===== src/rtl/ImgRszPkg.sv =====
// Shared resizer image types and geometry for the row-forwarding receive path.
package ImgRszPkg;

    localparam int RSZ_IMG_WIDTH_SIZE   = 8;
    localparam int RSZ_IMG_HEIGHT_SIZE  = 8;
    localparam int PXL_PRIM_COLOR_NUM   = 1;
    localparam int PXL_PRIM_COLOR_W     = 8;
    localparam int RSZ_IMG_WIDTH_IDX_W  = $clog2(RSZ_IMG_WIDTH_SIZE);
    localparam int RSZ_IMG_HEIGHT_IDX_W = $clog2(RSZ_IMG_HEIGHT_SIZE);
    localparam int PXL_FLAT_W           = PXL_PRIM_COLOR_NUM * PXL_PRIM_COLOR_W;

    localparam logic [RSZ_IMG_WIDTH_IDX_W-1:0]  COL_LAST = RSZ_IMG_WIDTH_IDX_W'(RSZ_IMG_WIDTH_SIZE - 1);
    localparam logic [RSZ_IMG_HEIGHT_IDX_W-1:0] ROW_LAST = RSZ_IMG_HEIGHT_IDX_W'(RSZ_IMG_HEIGHT_SIZE - 1);

    typedef logic [PXL_PRIM_COLOR_W-1:0]                          PxlPrim_t;
    typedef PxlPrim_t [RSZ_IMG_WIDTH_SIZE-1:0]                    RszPxlRow_t;
    typedef logic [PXL_PRIM_COLOR_NUM-1:0][PXL_PRIM_COLOR_W-1:0]  FcRszPxl_t;
    typedef FcRszPxl_t [RSZ_IMG_WIDTH_SIZE-1:0]                   FcRszPxlRow_t;
    typedef FcRszPxlRow_t [RSZ_IMG_HEIGHT_SIZE-1:0]               FcRszPxlBuf_t;
    typedef logic [PXL_FLAT_W-1:0]                                FcRszPxlFlat_t;

    typedef enum logic {
        ST_WAIT  = 1'b0,
        ST_DRAIN = 1'b1
    } DrainState_t;

    function automatic logic [RSZ_IMG_HEIGHT_SIZE-1:0] row_onehot(
        input logic [RSZ_IMG_HEIGHT_IDX_W-1:0] idx
    );
        row_onehot      = '0;
        row_onehot[idx] = 1'b1;
    endfunction

endpackage


===== src/rtl/rsz_row_drain.sv =====
// Accepts resized rows in order over per-row valid/ready and replays each one
// as a raster-order pixel stream tagged with row, column, end-of-line and end-of-frame.
module rsz_row_drain
    import ImgRszPkg::*;
(
    input  logic                               clk,
    input  logic                               rst_n,
    input  FcRszPxlBuf_t                       fwd_rsz_pxl_i,
    input  logic [RSZ_IMG_HEIGHT_SIZE-1:0]     fwd_rsz_pxl_vld_i,
    output logic [RSZ_IMG_HEIGHT_SIZE-1:0]     fwd_rsz_pxl_rdy_o,
    output logic [PXL_FLAT_W-1:0]              pxl_o,
    output logic                               pxl_vld_o,
    input  logic                               pxl_rdy_i,
    output logic [RSZ_IMG_HEIGHT_IDX_W-1:0]    pxl_row_o,
    output logic [RSZ_IMG_WIDTH_IDX_W-1:0]     pxl_col_o,
    output logic                               pxl_eol_o,
    output logic                               pxl_eof_o
);

    DrainState_t                       r_state;
    DrainState_t                       w_state_nxt;
    logic [RSZ_IMG_HEIGHT_IDX_W-1:0]   r_row_idx;
    logic [RSZ_IMG_HEIGHT_IDX_W-1:0]   w_row_idx_nxt;
    logic [RSZ_IMG_WIDTH_IDX_W-1:0]    r_col_idx;
    logic [RSZ_IMG_WIDTH_IDX_W-1:0]    w_col_idx_nxt;
    FcRszPxlRow_t                      r_row_buf;
    logic                              w_row_take;
    logic                              w_eol;

    assign w_eol = (r_col_idx == COL_LAST);

    // Ready is decoded from state only, so upstream valid never loops back into ready.
    always_comb begin
        w_state_nxt       = r_state;
        w_row_idx_nxt     = r_row_idx;
        w_col_idx_nxt     = r_col_idx;
        w_row_take        = 1'b0;
        fwd_rsz_pxl_rdy_o = '0;
        pxl_vld_o         = 1'b0;
        case (r_state)
            ST_WAIT: begin
                fwd_rsz_pxl_rdy_o = row_onehot(r_row_idx);
                if (fwd_rsz_pxl_vld_i[r_row_idx]) begin
                    w_row_take    = 1'b1;
                    w_col_idx_nxt = '0;
                    w_state_nxt   = ST_DRAIN;
                end
            end
            ST_DRAIN: begin
                pxl_vld_o = 1'b1;
                if (pxl_rdy_i) begin
                    if (w_eol) begin
                        w_col_idx_nxt = '0;
                        w_row_idx_nxt = r_row_idx + RSZ_IMG_HEIGHT_IDX_W'(1);
                        w_state_nxt   = ST_WAIT;
                    end else begin
                        w_col_idx_nxt = r_col_idx + RSZ_IMG_WIDTH_IDX_W'(1);
                    end
                end
            end
            default: w_state_nxt = ST_WAIT;
        endcase
    end

    always_ff @(posedge clk or negedge rst_n) begin
        if (!rst_n) begin
            r_state   <= ST_WAIT;
            r_row_idx <= '0;
            r_col_idx <= '0;
            r_row_buf <= '0;
        end else begin
            r_state   <= w_state_nxt;
            r_row_idx <= w_row_idx_nxt;
            r_col_idx <= w_col_idx_nxt;
            if (w_row_take) begin
                r_row_buf <= fwd_rsz_pxl_i[r_row_idx];
            end
        end
    end

    assign pxl_o     = r_row_buf[r_col_idx];
    assign pxl_row_o = r_row_idx;
    assign pxl_col_o = r_col_idx;
    assign pxl_eol_o = w_eol;
    assign pxl_eof_o = w_eol & (r_row_idx == ROW_LAST);

endmodule


===== config.mk =====
export PLATFORM = asap7
export DESIGN_NAME = rsz_row_drain
export DESIGN_NICKNAME = d
export VERILOG_FILES = /design/src/rtl/ImgRszPkg.sv /design/src/rtl/rsz_row_drain.sv
export SDC_FILE = /design/constraint.sdc
export NUM_CORES = 1
export LEC_CHECK = 0
export ABC_AREA = 1
export BUFFER_PORTS_ARGS = -buffer_cell BUFx2_ASAP7_75t_R
export CAP_MARGIN = 5
export CORE_ASPECT_RATIO = 0.75
export CORE_MARGIN = 0.75
export CORE_UTILIZATION = 45
export CORNER = TC
export DETAILED_ROUTE_END_ITERATION = 12
export PLACE_DENSITY = 0.78
export SLEW_MARGIN = 20
export SYNTH_ARGS = -nofsm -noshare
export SYNTH_HDL_FRONTEND = slang
export SYNTH_SLANG_ARGS = --single-unit

===== constraint.sdc =====
# times in ps, capacitances in fF
create_clock -name clk -period 270 [get_ports clk]
set_input_delay 13.5 -clock clk [delete_from_list [all_inputs] [get_ports clk]]
set_output_delay 13.5 -clock clk [all_outputs]
set_load 2 [all_outputs]

==> reports/results.tsv, run 1 <==
metric	value	unit
Hold Path Class	in -> async	
total wire length	5.39	mm
post-route ant nets	0	
IO Count	548	
DR vias/cell	7.01	
Area Overhead vs Synth	46.2	%
largest net degree at the start of global routing	72	
CTS root buf	BUFx8	
CP Data Required Time	307	ps
failing checks	negative setup slack	
placed cells	2274	
TritonCTS clock tree	done	
Clock Pin Slew Worst Setup and Hold Paths	17	ps
mean routed wirelength per cell	2.27	um
Initial Util	0.454	
Iter 0 DRT Violations	231	
overall power	5.87	mW
Final Cell Area	249	sq um
die height	18.4	um
PortBufs	547	
register-to-register setup slack	-29	ps
CTS Buffer Depth	2	
synth warn	1	
Worst R2R Start	pxl_row_o[0]	
Fmax achieved	3.34	GHz
status	finished, violations left	
Placeable Area	376	sq um
RSZ-0062 raised after global routing	true	
post-detail-place hpwl	4.11	mm
RR Endpoint	r_row_buf[2]	
Cell Rows	62	
Final Hold Vio Count	0	
sequential-to-total area share from yosys stat	0.158	
synthesized netlist cell count	1540	
Clock Latency Late Sink	55	ps
mean post-synth cell area	0.111	sq um
Fin Setup TNS	-1262	ps
Final setup viols	75	
CTS buffer count	9	
Global Route Usage Sum	0.144	
area of the mapped netlist	171	sq um
vias in the first global route	16100	
Sw Share	0.518	
Yosys cell types	25	
# DRC	0	
Final period util	1.11	
Max Slew Vio Count	0	
post-layout minimum cycle time	299	ps
routed via count	16600	
R2R depth	12	
area of the multi-input gates	134	sq um
Worst EP arrival	336	ps
fin nets	2767	
crit-path max FO	5	
Final WS setup	-29.4	ps
global-route wire length before repair	8.14	mm
critical path class	reg -> reg	
TritonRoute pass-1 iters	4	
Worst setup EP type	register	
Placed Area	222	sq um
sw power	3.04	mW
Flop pwr share	0.099	
die area	440	sq um
CP startpoint	pxl_row_o[0]	
Worst Max-Slew Pin Slew	139	ps
PD cells	23500	nW/um^2
crit path capture	r_row_buf[2]	
Slew HR	0.567	
Register Area	26.9	sq um
Die W	24.0	um
Power Internal	2.83	mW
Antenna Cells	0	
H-Tree Depth	3	
final cell count without fillers	2373	
peak supply drop	7.09	mV
#FFs+latches synth	71	
Overflow after GRT	0	
Combinational Power Share	0.852	
Num Clock Sinks	71	
Clock Skews	3.08	ps
fillers	1911	
Leakage	218	nW
power share of the clock group	0.049	
Max Cap Violations	0	
fraction of layout cells with a size suffix above 1	0.389	
GP Congestion	0.593	
Worst setup SP type	register	
sequential cells by signal (all words and copies together), names as in the netlist:
signal,cells
pxl_row_o,3
r_row_buf,64
r_state,1
pxl_col_o,3
worst max-delay path, stage by stage (launching register included):
cell         delay [ps]
DFFASRHQNx1          64
BUFx3                26
BUFx6f               23
BUFx16f              23
BUFx12f              21
BUFx12f              18
BUFx12f              18
NAND2x1              11
AOI21x1              13
OAI21x1              11
NAND2x1              18
NAND2x1              12
NAND2x1              11
cells in the final DEF, fill, tap and decap left out, drive strengths merged:
cell type	n
AND2	7
OAI21	266
AOI22	6
AND4	4
AO21	26
NAND3	65
INV	77
NAND2	461
DFFASRHQN	71
AO22	4
TIEHI	71
OR3	1
AOI21	132
XOR2	2
OA21	8
AOI221	12
BUF	768
NOR2	267
AND3	1
synthesized netlist by cell type:
cell type | n | area, sq um
BUFx6f | 1 | 0.146
NAND2x1 | 461 | 40.3
AOI22x1 | 6 | 0.875
AND4x1 | 4 | 0.408
OA21x2 | 8 | 0.816
AO22x1 | 4 | 0.525
AND2x2 | 7 | 0.612
INVx1 | 70 | 3.06
BUFx4f | 3 | 0.350
BUFx4 | 3 | 0.306
NAND3x1 | 65 | 10.4
XOR2x2 | 2 | 0.321
INVx2 | 2 | 0.117
BUFx5 | 13 | 1.52
AOI221x1 | 12 | 2.45
NOR2x1 | 267 | 23.4
BUFx3 | 54 | 4.72
OAI21x1 | 266 | 31.0
DFFASRHQNx1 | 71 | 26.9
OR3x1 | 1 | 0.0875
BUFx2 | 60 | 4.37
AOI21x1 | 132 | 15.4
AO21x1 | 26 | 2.27
AND3x1 | 1 | 0.0875
TIEHIx1 | 1 | 0.0437
timing repair:
item,4_1_cts,5_1_grt
hold buffers,3,0
gates cloned,25,4
endpoints found under the hold margin,72,0
resized for setup,243,72
setup buffers,28,31
pin swaps,89,107
setup endpoints to repair,84,86
layer usage:
layer,vias to the layer above,routed length [um],global-route usage
M1,6315,-,-
M6,0,0,0
M5,0,273,0.0413
M2,8699,1950,0.333
M7,-,0,0
M4,337,611,0.0420
M3,1283,2560,0.284
layout make-up:
cell class                      count  area share
Multi-Input combinational cell   1262       0.536
Timing Repair Buffer              756       0.305
Sequential cell                    71       0.108
Tap cell                          124      0.0145
Inverter                           72      0.0137
Tie cell                           71      0.0125
Clock buffer                       12     0.00854
Clock inverter                      4     0.00129
Timing Repair inverter              1    0.000468
how the worst min path moves through the flow:
stage	to	slack, ps	depth (start not counted)
after floorplan	pxl_col_o[0]	-8	0
after global placement	r_row_buf[52]	41	2
after detailed placement	r_row_buf[40]	41	2
after CTS	r_state	2	4
after global routing	r_state	7	4
final	r_row_buf[40]	9	4
per-stage QoR:
stage	utilization	hold WS [ps]	setup slack (ps)
6_report	0.663	9.02	-29.4
5_1_grt	0.663	6.94	-38.3
4_1_cts	0.646	1.80	-29.4
3_5_place_dp	0.589	41.0	-12.1
3_3_place_gp	0.589	40.6	-8.20
2_1_floorplan	-	-7.66	0.546
cells by family (layout without fill, tap and decap cells):
| kind of cell | count (synthesis) | count (layout) | share of synthesized area |
|---|---|---|---|
| other | 1 | 71 | 0.000256 |
| flip-flops | 71 | 71 | 0.158 |
| XOR/XNOR | 2 | 2 | 0.00188 |
| buffers and inverters | 206 | 845 | 0.0856 |
| AND/OR/NAND/NOR | 806 | 806 | 0.442 |
| AO/OA/AOI/OAI | 454 | 454 | 0.313 |
power by group through the flow:
stage | clock [mW] | combinational (mW) | sequential [mW]
after floorplan | 0 | 3.33 | 0.568
after global placement | 0 | 4.01 | 0.589
after detailed placement | 0 | 4.06 | 0.590
after CTS | 0.287 | 4.80 | 0.579
after global routing | 0.299 | 5.21 | 0.588
final | 0.285 | 5.00 | 0.581
No activity file was read; power rests on OpenSTA's default activity.
==> inputs of run 2 (changes only) <==
ABC_AREA = 0   (was 1)
CORE_UTILIZATION = 30   (was 45)
PLACE_DENSITY = not set   (was 0.78)
==> reports/results.tsv, run 2 <==
metric	value	unit	change
status	finished, violations left		unchanged
failing checks	negative setup slack		unchanged
TritonRoute pass-1 iters	4		unchanged
Leakage	176	nW	was 218 nW
commonest non-fill, non-tap cell in the layout	BUFx2		unchanged
Place WS	-39.1	ps	was -12.1 ps
largest net degree at the start of global routing	79		was 72
Max Cap Violations	0		unchanged
Commonest cells post-synth	OA211x2, INVx1, NAND2x1		was NAND2x1, NOR2x1, OAI21x1
fraction of layout cells with a size suffix above 1	0.533		was 0.389
TritonCTS clock tree	done		unchanged
PortBufs	547		unchanged
ys async rst share	1.00		unchanged
Initial Util	0.305		was 0.454
CTS buffer count	9		unchanged
# DRC	0		unchanged
area of the mapped netlist	143	sq um	was 171 sq um
Reg with most FFs	r_row_buf		unchanged
global-route wire length before repair	7.39	mm	was 8.14 mm
Max Slew Vio Count	0		unchanged
max reg flops	64		unchanged
Clock Skews	3.04	ps	was 3.08 ps
Cell Rows	69		was 62
RSZ-0062 raised after global routing	true		unchanged
top_reg_cell synth	DFFASRHQNx1		unchanged
Final period util	1.17		was 1.11
largest cells by area after synthesis	OA211x2, DFFASRHQNx1, NAND2x1, INVx1, OR3x1		was NAND2x1, OAI21x1, DFFASRHQNx1, NOR2x1, AOI21x1
IO Count	548		unchanged
H-Tree Depth	3		unchanged
total wire length	5.11	mm	was 5.39 mm
Worst Max-Slew Pin Slew	148	ps	was 139 ps
Fmax achieved	3.15	GHz	was 3.34 GHz
Hold Path Class	in -> reg		was in -> async
CP Data Required Time	305	ps	was 307 ps
Top Metal Used	M5		unchanged
routed via count	15200		was 16600
peak supply drop	5.92	mV	was 7.09 mV
largest area contributor in the netlist	OA211x2		was NAND2x1
Global Route Usage Sum	0.107		was 0.144
DR WL M3	2.28	mm	was 2.56 mm
Final Util	0.429		was 0.663
post-layout minimum cycle time	317	ps	was 299 ps
final cell count without fillers	2180		was 2373
Clock Pin Slew Worst Setup and Hold Paths	17	ps	about the same
post-route ant nets	0		unchanged
Placed Area	190	sq um	was 222 sq um
Placeable Area	469	sq um	was 376 sq um
Area Overhead vs Synth	40.6	%	was 46.2%
Die W	26.7	um	was 24.0 um
Num Clock Sinks	71		unchanged
fin nets	2528		was 2767
synthesized netlist cell count	1393		was 1540
Worst setup EP type	register		unchanged
hold_ws	5.59	ps	was 9.02 ps
sequential-to-total area share from yosys stat	0.188		was 0.158
PD cells	22600	nW/um^2	was 23500 nW/um^2
Iter 0 DRT Violations	327		was 231
synth warn	1		unchanged
mean routed wirelength per cell	2.34	um	was 2.27 um
Final setup viols	81		was 75
GP Congestion	0.585		was 0.593
Final Cell Area	201	sq um	was 249 sq um
DR vias/cell	6.95		was 7.01
CTS Buffer Depth	2		unchanged
M2 wire length	1.99	mm	was 1.95 mm
CTS root buf	BUFx8		unchanged
mean post-synth cell area	0.103	sq um	was 0.111 sq um
die area	545	sq um	was 440 sq um
Final Hold Vio Count	0		unchanged
post-detail-place hpwl	4.00	mm	was 4.11 mm
critical path class	reg -> reg		unchanged
most frequent cells in the layout	BUFx2, OA211x2, INVx1		was BUFx2, NAND2x1, OAI21x1
M4 wire len	562	um	was 611 um
placed cells	2140		was 2274
Worst setup SP type	register		unchanged
crit-path max FO	78		was 5
Antenna Cells	0		unchanged
vias in the first global route	14500		was 16100
Overflow after GRT	0		unchanged
#FFs+latches synth	71		unchanged
die height	20.4	um	was 18.4 um
Yosys cell types	25		unchanged
Slew HR	0.539		was 0.567
Worst EP arrival	352	ps	was 336 ps
top cell type's share of synthesized area	0.282		was 0.236
most frequent cell after synthesis	OA211x2		was NAND2x1
Clock Latency Late Sink	54	ps	was 55 ps
Final WS setup	-47.0	ps	was -29.4 ps
[run 2: changes by cell type after synthesis, moves of 25 or more]
cell     previous run  this run
NAND2x1           461       282
NAND3x1            65         0
BUFx3              54        24
INVx1              70       287
OAI21x1           266         9
NOR2x1            267         2
OR3x1               1       138
OA211x2             0       346
BUFx2              60        85
AOI21x1           132        64
[run 2: repair_timing]
item	4_1_cts	5_1_grt
setup buffers	7	4
endpoints found under the hold margin	74	2
cloned	6	7
resized for setup	94	21
hold buffers	2	1
pin swaps	13	52
endpoints found under the setup margin	79	85
[run 2: metal layers]
metal	GRT usage	vias up
M3	0.202	1096
M2	0.254	7870
M7	0	-
M6	0	0
M5	0.0315	0
M1	-	5853
M4	0.0330	332
[run 2: layout make-up]
cell class / count / area (sq um)
inverters: 289 / 12.8
tie cells: 71 / 3.11
fillers: 2543 / 268
multi-input cells: 898 / 92.0
well taps: 173 / 5.04
repair buffers: 665 / 58.8
clock buffers: 13 / 2.30
flip-flops and latches: 71 / 26.9
[run 2: final timing paths]
path                          startpoint       endpoint  slack (ps)  cells after the start
min reg2reg                r_row_buf[51]  r_row_buf[51]          57                      1
max                         pxl_row_o[1]  r_row_buf[28]         -47                      6
max in group asynchronous          rst_n  r_row_buf[21]         209                      4
max reg2reg                 pxl_row_o[1]  r_row_buf[28]         -47                      6
min                            pxl_rdy_i   pxl_col_o[1]           6                      3
min in group asynchronous          rst_n  r_row_buf[53]          12                      4
[run 2: power breakdown]
part | total, mW | internal [mW] | switching, mW
clock | 0.277 | 0.165 | 0.112
sequential | 0.698 | 0.549 | 0.149
combinational | 3.57 | 1.96 | 1.62
total | 4.55 | 2.67 | 1.88
[run 2: worst max-delay path: stages, from the launching register on]
cell         delay, ps
DFFASRHQNx1         65
BUFx6f              29
BUFx12f             26
OA211x2             62
OR3x1               33
OA211x2             41
AOI21x1             14
[run 2: metrics by stage]
| stage | power (mW) | TNS (ps) |
|---|---|---|
| final | 4.55 | -2920 |
| after global routing | 4.74 | -3387 |
| after CTS | 4.51 | -2558 |
| after detailed placement | 3.92 | -2241 |
| after global placement | 3.91 | -2152 |
| after floorplan | 3.30 | -1687 |
[run 2: cells by family (layout without fill, tap and decap cells)]
logic type / count (synthesis) / after routing / synth area share
and+or+nand+nor: 451 / 451 / 0.276
buffers and inverters: 423 / 967 / 0.171
xor gates and xnor gates: 3 / 3 / 0.00337
AOI/OAI and AO/OA: 444 / 444 / 0.360
other: 1 / 71 / 0.000306
DFF: 71 / 71 / 0.188
